File: src/rtl/clk_monitor_pkg.sv
`default_nettype none
// +----------------------------------------------------------------------------+
// | Module   : clk_monitor_pkg                                                 |
// | Purpose  : Shared types and default parameter values for the clock monitor |
// | Revision : 1.0  initial release                                            |
// +----------------------------------------------------------------------------+
package clk_monitor_pkg;

  // Monitor operating states
  typedef enum logic [1:0] {
    IDLE    = 2'd0,
    ACQUIRE = 2'd1,
    MEASURE = 2'd2,
    LOST    = 2'd3
  } state_e;

  // Sticky error flags used by the optional interrupt logic
  typedef struct packed {
    logic lost;
    logic slow;
    logic fast;
  } sticky_t;

  // Default configuration: roughly an 8-cycle monitored period with +/-1 slack
  localparam int DEF_CNT_W    = 16;
  localparam int DEF_EXP_MIN  = 7;
  localparam int DEF_EXP_MAX  = 9;
  localparam int DEF_TIMEOUT  = 32;
  localparam int DEF_LOCK_CNT = 4;

endpackage : clk_monitor_pkg
`default_nettype wire

File: src/rtl/clk_monitor_sync.sv
`default_nettype none
// +----------------------------------------------------------------------------+
// | Module   : clk_monitor_sync                                                |
// | Purpose  : Two-flop synchronizer plus history flop; emits a one-cycle      |
// |            pulse on each synchronized rising edge of an async input.       |
// | Revision : 1.0  initial release                                            |
// +----------------------------------------------------------------------------+
module clk_monitor_sync (
  input  logic clk,
  input  logic rst_n,
  input  logic async_in,
  output logic rise
);

  logic sync1;  // metastability capture stage
  logic sync2;  // first stable sample
  logic sync3;  // previous stable sample, for edge detection

  // Shift the asynchronous input through the synchronizer and history stage
  always_ff @(posedge clk or negedge rst_n) begin
    if (!rst_n) begin
      sync1 <= 1'b0;
      sync2 <= 1'b0;
      sync3 <= 1'b0;
    end else begin
      sync1 <= async_in;
      sync2 <= sync1;
      sync3 <= sync2;
    end
  end

  // A rising edge is a stable high that was low one cycle earlier
  assign rise = sync2 & ~sync3;

endmodule : clk_monitor_sync
`default_nettype wire

File: src/rtl/clk_monitor.sv
`default_nettype none
// +----------------------------------------------------------------------------+
// | Module   : clk_monitor                                                     |
// | Purpose  : Measures the period of a foreign free-running clock in system   |
// |            clock cycles, checks it against a window and reports lock,      |
// |            too-fast, too-slow and loss-of-clock status.                    |
// | Options  : CLK_MONITOR_IRQ_EN - builds sticky error bits and a registered  |
// |            interrupt cleared by err_clr; otherwise irq is tied low.        |
// | Revision : 1.0  initial release                                            |
// +----------------------------------------------------------------------------+
module clk_monitor
  import clk_monitor_pkg::*;
#(
  parameter int CNT_W    = DEF_CNT_W,
  parameter int EXP_MIN  = DEF_EXP_MIN,
  parameter int EXP_MAX  = DEF_EXP_MAX,
  parameter int TIMEOUT  = DEF_TIMEOUT,
  parameter int LOCK_CNT = DEF_LOCK_CNT
) (
  input  logic             clk,
  input  logic             rst_n,
  input  logic             enable,
  input  logic             mon_clk,
  output logic [CNT_W-1:0] period_out,
  output logic             period_vld,
  output logic             locked,
  output logic             too_fast,
  output logic             too_slow,
  output logic             lost,
  input  logic             err_clr,
  output logic             irq
);

  // Width of the consecutive-good-period counter (must hold LOCK_CNT)
  localparam int GOOD_W = (LOCK_CNT < 1) ? 1 : $clog2(LOCK_CNT + 1);

  localparam logic [CNT_W-1:0]  EXP_MIN_C  = CNT_W'(EXP_MIN);
  localparam logic [CNT_W-1:0]  EXP_MAX_C  = CNT_W'(EXP_MAX);
  localparam logic [CNT_W-1:0]  TIMEOUT_C  = CNT_W'(TIMEOUT);
  localparam logic [CNT_W-1:0]  CNT_ONE    = CNT_W'(1);
  localparam logic [GOOD_W-1:0] LOCK_C     = GOOD_W'(LOCK_CNT);
  localparam logic [GOOD_W-1:0] LOCK_PRE_C = GOOD_W'(LOCK_CNT - 1);

  // Reject configurations where the window, timeout or counter width disagree
  generate
    if (!((EXP_MIN <= EXP_MAX) && (EXP_MAX < TIMEOUT) &&
          (64'(TIMEOUT) < (64'd1 << CNT_W)) && (LOCK_CNT >= 1))) begin : g_param_check
      $error("clk_monitor: need EXP_MIN <= EXP_MAX < TIMEOUT < 2**CNT_W and LOCK_CNT >= 1");
    end
  endgenerate

  // --------------------------------------------------------------------------
  // Edge detection of the monitored clock
  // --------------------------------------------------------------------------
  logic rise;

  clk_monitor_sync u_sync (
    .clk      (clk),
    .rst_n    (rst_n),
    .async_in (mon_clk),
    .rise     (rise)
  );

  // --------------------------------------------------------------------------
  // State and next-state signals
  // --------------------------------------------------------------------------
  state_e            state;
  state_e            state_nxt;
  logic [CNT_W-1:0]  cnt;
  logic [CNT_W-1:0]  cnt_nxt;
  logic [CNT_W-1:0]  cnt_inc;
  logic [GOOD_W-1:0] good_cnt;
  logic [GOOD_W-1:0] good_nxt;
  logic [CNT_W-1:0]  period_nxt;
  logic              period_vld_nxt;
  logic              locked_nxt;
  logic              too_fast_nxt;
  logic              too_slow_nxt;
  logic              lost_nxt;
  logic              timeout;
  logic              in_window;
  logic              below_min;

  // Saturating increment so a dead clock never wraps back into the window
  assign cnt_inc   = (cnt == {CNT_W{1'b1}}) ? cnt : cnt + CNT_ONE;
  assign timeout   = (cnt == TIMEOUT_C);
  assign below_min = (cnt < EXP_MIN_C);
  assign in_window = !below_min && (cnt <= EXP_MAX_C);

  // Next-state, period counter, lock tracking and status pulse decode
  always_comb begin
    state_nxt      = state;
    cnt_nxt        = cnt_inc;
    good_nxt       = good_cnt;
    period_nxt     = period_out;
    period_vld_nxt = 1'b0;
    locked_nxt     = locked;
    too_fast_nxt   = 1'b0;
    too_slow_nxt   = 1'b0;
    lost_nxt       = lost;

    if (!enable) begin
      // Disable overrides everything, including a coincident edge
      state_nxt  = IDLE;
      cnt_nxt    = '0;
      good_nxt   = '0;
      locked_nxt = 1'b0;
      lost_nxt   = 1'b0;
    end else begin
      case (state)
        IDLE: begin
          state_nxt = ACQUIRE;
          cnt_nxt   = '0;
        end

        ACQUIRE: begin
          // The first edge only opens a measurement; nothing to report yet
          if (rise) begin
            state_nxt = MEASURE;
            cnt_nxt   = CNT_ONE;
          end else if (timeout) begin
            state_nxt = LOST;
            lost_nxt  = 1'b1;
          end
        end

        MEASURE: begin
          // An edge on the timeout cycle still counts as a valid period
          if (rise) begin
            cnt_nxt        = CNT_ONE;
            period_nxt     = cnt;
            period_vld_nxt = 1'b1;
            if (in_window) begin
              if (good_cnt != LOCK_C) begin
                good_nxt = good_cnt + 1'b1;
              end
              if (good_cnt >= LOCK_PRE_C) begin
                locked_nxt = 1'b1;
              end
            end else begin
              good_nxt     = '0;
              locked_nxt   = 1'b0;
              too_fast_nxt = below_min;
              too_slow_nxt = !below_min;
            end
          end else if (timeout) begin
            state_nxt  = LOST;
            lost_nxt   = 1'b1;
            locked_nxt = 1'b0;
            good_nxt   = '0;
          end
        end

        LOST: begin
          // Recovery edge restarts measurement but has no valid predecessor
          if (rise) begin
            state_nxt = MEASURE;
            cnt_nxt   = CNT_ONE;
            lost_nxt  = 1'b0;
          end
        end

        default: begin
          state_nxt = IDLE;
          cnt_nxt   = '0;
        end
      endcase
    end
  end

  // State register
  always_ff @(posedge clk or negedge rst_n) begin
    if (!rst_n) begin
      state <= IDLE;
    end else begin
      state <= state_nxt;
    end
  end

  // Period counter, lock counter and registered status outputs
  always_ff @(posedge clk or negedge rst_n) begin
    if (!rst_n) begin
      cnt        <= '0;
      good_cnt   <= '0;
      period_out <= '0;
      period_vld <= 1'b0;
      locked     <= 1'b0;
      too_fast   <= 1'b0;
      too_slow   <= 1'b0;
      lost       <= 1'b0;
    end else begin
      cnt        <= cnt_nxt;
      good_cnt   <= good_nxt;
      period_out <= period_nxt;
      period_vld <= period_vld_nxt;
      locked     <= locked_nxt;
      too_fast   <= too_fast_nxt;
      too_slow   <= too_slow_nxt;
      lost       <= lost_nxt;
    end
  end

  // --------------------------------------------------------------------------
  // Optional sticky error interrupt
  // --------------------------------------------------------------------------
`ifdef CLK_MONITOR_IRQ_EN
  sticky_t sticky;
  sticky_t sticky_nxt;
  logic    lost_q;

  // Clear first, then OR in new events so a coincident event survives the clear
  always_comb begin
    sticky_nxt      = err_clr ? '0 : sticky;
    sticky_nxt.fast = sticky_nxt.fast | too_fast;
    sticky_nxt.slow = sticky_nxt.slow | too_slow;
    sticky_nxt.lost = sticky_nxt.lost | (lost & ~lost_q);
  end

  // Sticky bits, loss-edge history and registered interrupt
  always_ff @(posedge clk or negedge rst_n) begin
    if (!rst_n) begin
      sticky <= '0;
      lost_q <= 1'b0;
      irq    <= 1'b0;
    end else begin
      sticky <= sticky_nxt;
      lost_q <= lost;
      irq    <= |sticky_nxt;
    end
  end
`else
  logic unused_err_clr;

  assign unused_err_clr = err_clr;
  assign irq            = 1'b0;
`endif

endmodule : clk_monitor
`default_nettype wire

File: config.mk
export PLATFORM = ihp-sg13g2
export DESIGN_NAME = clk_monitor
export DESIGN_NICKNAME = d
export VERILOG_FILES = /design/src/rtl/clk_monitor_pkg.sv /design/src/rtl/clk_monitor_sync.sv /design/src/rtl/clk_monitor.sv
export SDC_FILE = /design/constraint.sdc
export NUM_CORES = 1
export LEC_CHECK = 0
export ABC_AREA = 1
export ABC_CLOCK_PERIOD_IN_PS = 2000
export BUFFER_PORTS_ARGS = -buffer_cell sg13g2_buf_1
export CAP_MARGIN = 20
export CORE_MARGIN = 24
export CORE_UTILIZATION = 40
export DETAILED_ROUTE_END_ITERATION = 12
export GPL_TIMING_DRIVEN = 0
export PLACE_DENSITY = 0.57
export SLEW_MARGIN = 0
export SYNTH_ARGS = -nofsm -noshare
export SYNTH_HDL_FRONTEND = slang
export SYNTH_HIERARCHICAL = 1
export SYNTH_SLANG_ARGS = --single-unit
File: constraint.sdc
create_clock -name clk -period 2 [get_ports clk]
set_input_delay 0.1 -clock clk [delete_from_list [all_inputs] [get_ports clk]]
set_output_delay 0.1 -clock clk [all_outputs]
set_load 0.05 [all_outputs]
======== Word level (Yosys, flattened, before mapping) ========
Index checks and enable logic that the tools add are counted.
operators by class
  $add $sub $neg .......................... 2
  order comparisons ....................... 3
  eq/ne operators ......................... 16
  muxes and demuxes ....................... 38
  bitwise logic cells ..................... 2
  reductions and logical operators ........ 10
operators by type and width
  operator                                                count
  two-way mux 16 bit                                      3
  case mux 16 bit (2 select lines)                        1
  two-way mux 1 bit                                       21
  two-way mux 3 bit                                       6
  adder 16 x 1 -> 16 bit (second input constant)          1
  == test 16 bit (second input constant)                  1
  == test 16 x 6 -> 1 bit (second input constant)         1
  <= comparator 16 x 4 -> 1 bit (second input constant)   1
  < comparator 16 x 3 -> 1 bit (second input constant)    1
  inequality test 3 bit (second input constant)           4
  two-way mux 2 bit                                       5
  AND reduction 3 bit                                     3
  inequality test 4 x 3 -> 1 bit (second input constant)  2
  case mux 2 bit (4 select lines)                         1
  inequality test 3 x 2 -> 1 bit (second input constant)  2
  == test 2 bit (second input constant)                   2
  inequality test 4 bit (second input constant)           1
  AND reduction 4 bit                                     1
  adder 3 x 1 -> 3 bit (second input constant)            1
  >= comparator 3 x 2 -> 1 bit (second input constant)    1
  inequality test 3 x 1 -> 1 bit (second input constant)  1
  OR reduction 3 bit                                      1
  == test 2 x 1 -> 1 bit (second input constant)          1
  zero test 2 bit                                         1
  other kinds (8)                                         8
word-level totals
  flip-flop bits (word level) ............. 45
  input bits .............................. 5
  word-level logic and storage cells ...... 83

======== Longest topological paths before layout ========
Gate-level depths: netlist of run 1.
  depth in word-level cells ............... 7
  mapped depth ............................ 9
  mapped depth without buffers ............ 9

======== By module ========
Netlist of run 1, hierarchy kept.
modules (own cells, without submodules)
  module            instances  cells an instance  area each (µm²)  seq. area each (µm²)
  clk_monitor       1          235                3,637.8          2,057.5
  clk_monitor_sync  1          5                  165.1            147.0

======== Worst setup path after synthesis of run 1 ========
OpenSTA, ideal clock, no wires.
  path kind ............................... reg2reg
  from .................................... register cnt[5]
  to ...................................... register cnt[12]
  setup time .............................. 0.115 ns
  data arrival time ....................... 1.083 ns
  slack ................................... 0.802 ns
  stages on the path, launching flop included .. 9
  period minus slack after synthesis ...... 1.198 ns
  cell sequence ........................... dfrbpq_1 -> nand2_1 -> inv_1 -> nand4_1 -> nor3_2 -> nand4_1 -> a21oi_1 -> nand2_1 -> inv_1
between the ends
  longest elaborated chain between the ends .. 5
  elaborated cells on any way between the ends .. 7
RTL lines
  what                              line                                                        RTL
  start: declaration                clk_monitor.sv:69                                           logic [CNT_W-1:0] cnt;
  start signal: assignment          clk_monitor.sv:192                                          cnt <= cnt_nxt;
  adder 16 x 1 -> 16 bit            clk_monitor.sv:85                                           assign cnt_inc = (cnt == {CNT_W{1'b1}}) ? cnt : cnt + CNT_ONE;
  two-way mux 16 bit                clk_monitor.sv:85
  two-way mux 16 bit                clk_monitor.sv:118, clk_monitor.sv:129, clk_monitor.sv:156
  case mux 16 bit (2 select lines)  clk_monitor.sv:110                                          case (state)
  two-way mux 16 bit                clk_monitor.sv:102                                          if (!enable) begin
Parallel ways exist; a longest one is shown, timed or not. The select of a mux whose other input is x is not followed.
A chain may end at the register's enable or synchronous reset.

======== Worst setup path in the final report of run 1 ========
  from .................................... register cnt[1]
  to ...................................... register cnt[10]
Same word-level chain as after synthesis.

==> results.cfg, run 1 <==
[clock_network]
cts_root_buf = buf_4
clock-sinks = 45
postCtsSetupBuffers = 0
clk_pin_slew_ns = 0.04
clock_latency_ns = 0.23
cts.repair.resized = 0
cts_buffer_depth = 2
cts_buffers = 9
cts_max_level = 3
cts_tree = done
cts-hold-fix-buffers = 1

[floorplan]
die_h_um = 146
coreArea_um2 = 9210
tap_cells = 0
io_pins = 27
die_area_um2 = 21200
fp-row-count = 25
initial_core_util_pct = 41.3
die-width_um = 146

[cells_and_area]
final_core_util_pct = 45.9
syn_to_final_growth_pct = 11.2
fin_nets = 293
antennaDiodeCount = 0
drive_gt1_share_pct = 6.23

[yosys]
syn_area_um2 = 3800
synth_cell_types = 26
yosysSeqAreaShare_pct = 58.0
syn_nets = 245
synth-warning-count = 4
synth.avg_cell_area_um2 = 15.8
synth_seq_cells = 45
synthCells = 240

[worst_setup_path]
crit_path_end_kind = flop
r2r_start = cnt[1]
rrSetupSlack_ns = 0.48
cp.arrival_ns = 1.61
path_class = flop to flop
reg2regPathDepth = 8
critPathMaxFanout = 5
critPathLaunchType = flop
crit_required_ns = 2.10
r2r-end = cnt[10]

[global_route]
grt_pass1_wl_um = 10500
grtUsageTotal_pct = 4.37
grt_pass1_vias = 1779
overflow = 0
antenna_found_initial = 0
grt_max_degree = 9

[pwr]
p_leak_nw = 327
vdd_ir_drop_max_mv = 2.58
p_per_area_nw_per_um2 = 391

[outcome]
outcome = completed

[sta]
period_needed_ns = 1.52
hold_viol = 0
slew_headroom_pct = 85.4
max_slew.worst_pin.slew_ns = 0.367
max_freq_ghz = 0.660
drv_fanout = 0
report.final.slew_viol_count = 0
rsz0062_at_grt = false
clock_skew_ns = 0.00370
tns_ns = 0
period_share_pct = 75.8
setup_viol = 0

[routing]
finalWirelength_um = 6350
drc = 0
vias_per_cell = 5.73
wl_per_cell_um = 22.0
firstDrtPassIters = 4
vias = 1655
first_iter_violations = 90
ant_nets = 0

[min_path]
hold_class = input port to flop
min-delay-start = enable
holdPathStages = 3
min_to = state[0]

[job]
drv_cap = 0

[placed_design]
gp_congestion = 0.499
post-dp-hpwl_um = 4970
portBuffers = 24
==> worst max-delay path by stage <==
stage                   end    from
global route        cnt[12]  cnt[1]
floorplan           cnt[12]  cnt[5]
finish              cnt[10]  cnt[1]
detailed placement  cnt[12]  cnt[1]
global placement    cnt[12]  cnt[1]
CTS                 cnt[12]  cnt[1]
==> metal layers <==
metal	part of all wire [%]	routed length [um]	vias up	global-route usage (%)
Metal5	0	0	-	0
Metal4	1.2	75	0	0
Metal3	48	3020	15	7.56
Metal2	51	3250	735	10.2
Metal1	-	-	905	-
==> worst max-delay path, stage by stage, from the launching register on <==
cell	delay (ns)
dfrbpq_1	0.23
nand2_2	0.10
nor2b_2	0.08
nand4_1	0.25
nor3_2	0.20
inv_2	0.06
nor3_2	0.09
nand3_1	0.26
a21oi_1	0.12
==> sequential cells by signal, summed over array words and instances (netlist names) <==
register      flops
cnt              16
period_out       16
good_cnt          3
state             2
locked            1
lost              1
period_vld        1
too_fast          1
too_slow          1
u_sync/sync1      1
u_sync/sync2      1
u_sync/sync3      1
==> cell type report <==
| type | count | area (um2) |
|---|---|---|
| fillers | 549 | 4980 |
| flip-flops and latches | 45 | 2200 |
| multi-input cells | 152 | 1350 |
| repair buffers | 37 | 278 |
| inverters | 36 | 200 |
| clock buffers | 9 | 131 |
| plain buffers | 6 | 43.5 |
| clock inverters | 3 | 16.3 |
| tie cells | 1 | 7.26 |
==> synthesized netlist by cell type (all sizes together) <==
| library cell | number | area [um2] |
|---|---|---|
| mux2 | 3 | 56.2 |
| and2 | 2 | 18.1 |
| xnor2 | 2 | 29.0 |
| nand2 | 45 | 330 |
| or2 | 1 | 9.07 |
| nand2b | 3 | 27.2 |
| inv | 36 | 200 |
| dfrbpq | 45 | 2200 |
| a21o | 1 | 12.7 |
| nor4 | 1 | 10.9 |
| nand3 | 13 | 118 |
| o21ai | 22 | 200 |
| nor2b | 2 | 21.8 |
| buf | 6 | 43.5 |
| a21oi | 19 | 172 |
| a22oi | 1 | 10.8 |
| nand4 | 6 | 65.3 |
| nor2 | 22 | 163 |
| nor3 | 9 | 103 |
| tielo | 1 | 7.26 |
==> cells in the final DEF (no fill, tap or decap) <==
cell,Yosys,final
dfrbpq_1,45,45
nand2_1,44,44
buf_1,6,42
inv_1,34,37
o21ai_1,22,22
nor2_1,21,21
a21oi_1,19,19
nand3_1,13,13
buf_4,0,9
nand4_1,6,6
nor3_1,6,6
nand2b_1,3,3
nor3_2,3,3
and2_1,2,2
inv_2,2,2
xnor2_1,2,2
mux2_1,2,2
nand2_2,1,1
nor2b_2,1,1
nor4_1,1,1
nor2b_1,1,1
a21o_1,1,1
a22oi_1,1,1
or2_1,1,1
mux2_2,1,1
tielo,1,1
dlygate4sd3_1,0,1
nor2_2,1,1
==> power by group <==
part	switching, mW	total [mW]	internal, mW
Combinational	0.0427	0.0592	0.0165
Clock	0.194	0.364	0.170
Sequential	0.00496	1.23	1.23
Total	0.242	1.65	1.41
==> cells by family after synthesis <==
family / count (synthesis) / synth area share (%)
XOR/XNOR: 2 / 0.763
multiplexers: 3 / 1.48
other: 1 / 0.191
AND/OR/NAND/NOR: 104 / 22.8
AO/OA/AOI/OAI: 43 / 10.4
flip-flops: 45 / 58.0
buffers and inverters: 42 / 6.39
==> through the flow <==
stage	setup slack, ns	hold slack [ns]	instance area (um2)	total power, mW	cells
after floorplan	0.802	0.132	3800	1.28	240
after global placement	0.468	0.184	3980	1.30	264
after detailed placement	0.483	0.184	4060	1.31	276
after CTS	0.473	0.0936	4230	1.67	289
after global routing	0.307	0.0842	4230	1.71	289
final	0.485	0.107	4230	1.65	289
Note: power is estimated with default switching activity, not from simulation.
==> inputs of run 2 (changes only) <==
- ABC_AREA: 1 -> 0
- ABC_CLOCK_PERIOD_IN_PS: 2000 -> 1300
- PLACE_DENSITY: 0.57 -> 0.59
- clock period: 2 -> 1.3 ns (I/O delays scaled with it)
==> results.cfg, run 2 <==
[outcome]
outcome = completed

[floorplan]
initial_core_util_pct = 42.3
tap_cells = 0
coreArea_um2 = 8670
die_area_um2 = 20700
die_h_um = 144
io_pins = 27
die-width_um = 144
fp-row-count = 24

[yosys]
synth_common_cells = dfrbpq_1, a21oi_1, mux2_1
yosys.area.top_type = dfrbpq_1
synth-warning-count = 4
synthTopCellsByArea = dfrbpq_1, mux2_1, a21oi_1
synth_seq_cells = 45
yosysSeqAreaShare_pct = 60.1
synth_cell_types = 26
yosys.area.top_type_share_pct = 60.1
synth.avg_cell_area_um2 = 19.5
synthCells = 188
syn_nets = 193
synth_most_common_cell = dfrbpq_1
ys.flop_type = dfrbpq_1
syn_area_um2 = 3670

[placed_design]
post-dp-hpwl_um = 4280
gp_congestion = 0.465
portBuffers = 24

[cells_and_area]
reg.largest.list = cnt: 16 flops, period_out: 16 flops, good_cnt: 3 flops
final_common_cell = buf_1
fin_nets = 255
fillCellCount = 517
syn_to_final_growth_pct = 15.4
final_core_util_pct = 48.8
antennaDiodeCount = 0
drive_gt1_share_pct = 9.16
final_cell_mix = buf_1, dfrbpq_1, a21oi_1, mux2_1, inv_1

[sta]
drv_fanout = 0
max_slew.worst_pin.slew_ns = 0.236
hold_viol = 0
slew_headroom_pct = 90.6
period_needed_ns = 1.24
report.final.slew_viol_count = 0
max_freq_ghz = 0.809
whs_ns = 0.0534
period_share_pct = 95.1
clock_skew_ns = 0.00426
setup_viol = 0

[pwr]
p_clk_share_pct = 22.6
combPwrFrac_pct = 2.7
p_sw_share_pct = 14.4
netSwitchingPower_mw = 0.364
p_per_area_nw_per_um2 = 597
vdd_ir_drop_max_mv = 8.35
p_leak_nw = 291
intPower_mw = 2.16
power_frac_seq_pct = 74.7

[clock_network]
clk_pin_slew_ns = 0.05
clock_latency_ns = 0.23
cts_max_level = 3
cts_tree = done
clock-sinks = 45
cts_buffer_depth = 2
cts_buffers = 9
cts_root_buf = buf_4

[routing]
vias = 1493
vias_per_cell = 5.95
first_iter_violations = 113
ant_nets = 0
drc = 0
wl_per_cell_um = 23.3
finalWirelength_um = 5860
firstDrtPassIters = 6

[worst_setup_path]
r2r_start = cnt[4]
crit_required_ns = 1.41
cp.arrival_ns = 1.35
critPathLaunch = cnt[4]
path_cells = nand4_1 > nor3_2 > nor2b_2 > mux2_2 > nor2_1
slowest_stage = dfrbpq_1
critPathMaxFanout = 6
path_class = flop to flop
max_stage_delay_ns = 0.25
crit_path_end_kind = flop
critPathLaunchType = flop

[global_route]
overflow = 0
grt_pass1_vias = 1538
grt_max_degree = 9
grtUsageTotal_pct = 4.26
grt_pass1_wl_um = 9480
antenna_found_initial = 0

[job]
drv_cap = 0

[min_path]
min-delay-start = enable
hold_class = input port to flop
[run 2: path summary, 6_finish.rpt]
kind / to / slack [ns] / depth (start not counted)
worst max-delay path: cnt[13] / 0.06 / 5
min in group asynchronous: period_out[9] / 0.15 / 2
worst max register to register: cnt[13] / 0.06 / 5
max in group asynchronous: state[1] / 0.75 / 3
worst min-delay path: state[0] / 0.05 / 3
worst min register to register: u_sync/sync2 / 0.20 / 0
[run 2: what timing repair did]
item                       CTS  global route
hold buffers                 1             0
setup endpoints to repair    8            13
hold endpoints to repair     1             0
setup buffers                6            10
pin swaps                    3             5
gates resized for setup      0             5
[run 2: power by group through the flow]
stage	logic, mW	registers [mW]	clock network [mW]
global placement	0.0608	1.91	0
floorplan	0.0283	1.91	0
detailed placement	0.0669	1.91	0
finish	0.0688	1.89	0.571
CTS	0.0700	1.88	0.583
global route	0.0773	1.88	0.646
[run 2: per-layer routing]
| metal | part of all wire [%] | up-vias | wire length [um] | global-route usage [%] |
|---|---|---|---|---|
| Metal3 | 50 | 20 | 2920 | 7.24 |
| Metal1 | - | 823 | - | - |
| Metal5 | 0 | - | 0 | 0 |
| Metal4 | 1.6 | 0 | 96 | 0.0685 |
| Metal2 | 48 | 650 | 2840 | 10.1 |
[run 2: cell type report]
type                            count  area, um2  share of cell area [%]
Timing Repair Buffer               51        390                    9.22
Clock inverter                      3       16.3                   0.386
Inverter                           13       70.8                    1.67
Sequential cell                    45       2210                    52.2
Tie cell                            1       7.26                   0.171
Clock buffer                        9        131                    3.09
Multi-Input combinational cell    125       1380                    32.6
Buffer                              4       29.0                   0.686
[run 2: logic make-up after synthesis]
| family | synth area share [%] |
|---|---|
| AOI/OAI and AO/OA | 6.77 |
| xor gates and xnor gates | 1.98 |
| buffers and inverters | 2.72 |
| DFF | 60.1 |
| muxes | 9.45 |
| other | 0.198 |
| and+or+nand+nor | 18.8 |
[run 2: worst max-delay path, delay by kind of cell (launching register included)]
family        cells  cell delay (ns)
simple gates      4             0.67
mux               1             0.20
flops             1             0.25
[run 2: per-stage QoR]
stage | area (um2) | worst slack (ns) | instances | TNS (ns) | power (mW)
after floorplan | 3670 | 0.0755 | 188 | 0 | 1.94
after detailed placement | 3920 | -0.114 | 222 | -0.635 | 1.98
final | 4230 | 0.0638 | 251 | 0 | 2.53
after CTS | 4130 | -0.0180 | 241 | -0.0180 | 2.54
after global routing | 4230 | -0.0104 | 251 | -0.0257 | 2.61
after global placement | 3840 | -0.124 | 212 | -5.52 | 1.97
==> inputs of run 3 (changes only) <==
- ABC_AREA: 0 -> 1
- REMOVE_ABC_BUFFERS: not set -> 1
==> results.cfg, run 3 (same netlist as run 1, synthesis figures left out) <==
[outcome]
outcome = completed

[sta]
period_share_pct = 96.2
report.final.slew_viol_count = 0
clock_skew_ns = 0.00399
drv_fanout = 0
slew_headroom_pct = 90.5
max_slew.worst_pin.slew_ns = 0.239
setup_viol = 0
period_needed_ns = 1.25
rsz0062_at_grt = true
setup_slack_ns = 0.0490
hold_viol = 0
whs_ns = 0.0803
max_freq_ghz = 0.799

[floorplan]
initial_core_util_pct = 41.3
tap_cells = 0
die_h_um = 146
die-width_um = 146
fp-row-count = 25
io_pins = 27
coreArea_um2 = 9210
die_area_um2 = 21200

[cells_and_area]
multi_input_area_um2 = 1400
seqCellArea_um2 = 2230
final_cell_mix = buf_1, nand2_1, dfrbpq_1, inv_1, o21ai_1
drive_gt1_share_pct = 17.7
fin_cells = 310
fin_nets = 314
fillCellCount = 567
final_common_cell = buf_1
antennaDiodeCount = 0
reg.largest.list = cnt: 16 flops, period_out: 16 flops, good_cnt: 3 flops
syn_to_final_growth_pct = 18.4

[global_route]
metal3_usage_pct = 7.13
grt_pass1_vias = 1784
grt_max_degree = 9
grt.busiest_layer = Metal2
overflow = 0
grt_pass1_wl_um = 10800
antenna_found_initial = 0
grtUsageTotal_pct = 4.56
grt_use_metal2_pct = 11.6
grt_use_metal4_pct = 0

[clock_network]
cts_root_buf = buf_4
clk_pin_slew_ns = 0.04
cts_buffer_depth = 2
cts_buffers = 9
clock-sinks = 45
clock_latency_ns = 0.23
cts_tree = done
cts_max_level = 3

[pwr]
p_per_area_nw_per_um2 = 569
vdd_ir_drop_max_mv = 6.87
finalPower_mw = 2.56
p_leak_nw = 308

[placed_design]
gp_congestion = 0.489
post-dp-hpwl_um = 4830
post-place-cells = 272
pre_cts_ws_ns = -0.276
portBuffers = 24

[routing]
vias_per_cell = 5.65
firstDrtPassIters = 4
drc = 0
wl_per_cell_um = 22.1
finalWirelength_um = 6850
first_iter_violations = 112
ant_nets = 0
vias = 1752

[worst_setup_path]
critPathMaxFanout = 5
cp.arrival_ns = 1.35
crit_required_ns = 1.40
crit_path_end_kind = flop
critPathLaunchType = flop
path_class = flop to flop

[min_path]
hold_class = input port to flop

[job]
drv_cap = 0
-- run 3: cell types whose count changed in the layout (fill, tap and decap cells not counted), sizes merged, moves of 4 or more --
| cell | change |
|---|---|
| nand2 | +34 |
| inv | +23 |
| mux2 | -16 |
| o21ai | +16 |
| buf | +9 |
| nor2 | +7 |
| nor4 | -6 |
| nor2b | -4 |
-- run 3: final cells by class --
| type | instances | share of cell area, % |
|---|---|---|
| sequential | 45 | 49.6 |
| multi-input combinational | 152 | 31.1 |
| timing repair buffer | 64 | 10.9 |
| inverter | 36 | 5.00 |
| clock buffer | 9 | 2.90 |
| clock inverter | 3 | 0.363 |
| tie | 1 | 0.161 |
-- run 3: per-layer routing --
layer | vias up | wire length, um
Metal4 | 2 | 199
Metal5 | - | 2
Metal2 | 766 | 3570
Metal1 | 951 | -
Metal3 | 33 | 3080
-- run 3: worst max-delay path: stages (launching register included) --
cell and delay, ns:
dfrbpq_2 0.22, nand2_2 0.07, inv_1 0.04, nand4_1 0.09, buf_2 0.11, nor3_2 0.13, inv_2 0.06, nor3_2 0.11
nand3_1 0.11, buf_4 0.12, a21oi_1 0.07
-- run 3: worst paths after layout --
check,startpoint,endpoint,slack [ns],depth (start not counted)
min reg2reg,u_sync/sync1,u_sync/sync2,0.20,0
max reg2reg,cnt[4],cnt[10],0.05,10
max in group asynchronous,rst_n,period_out[9],0.75,3
min,enable,state[0],0.08,3
min in group asynchronous,rst_n,good_cnt[2],0.19,2
max,cnt[4],cnt[10],0.05,10
-- run 3: timing repair --
item | CTS | global route
hold endpoints to repair | 1 | 0
endpoints found under the setup margin | 18 | 20
resized for setup | 6 | 31
pin swaps | 5 | 11
setup buffers | 10 | 15
hold buffers | 1 | 0
-- run 3: where the power goes --
| group | switching, mW | internal (mW) | total, mW |
|---|---|---|---|
| registers | 0.00709 | 1.89 | 1.90 |
| logic | 0.0708 | 0.0296 | 0.100 |
| clock network | 0.303 | 0.261 | 0.564 |
-- run 3: per-stage QoR --
step                util (%)  instance area [um2]  setup TNS, ns
detailed placement      43.8                 4040          -2.70
finish                  48.9                 4500              0
global placement        42.7                 3930         -15.02
CTS                     46.8                 4310              0
floorplan                  -                 3760         -0.335
global route            48.9                 4500         -0.418
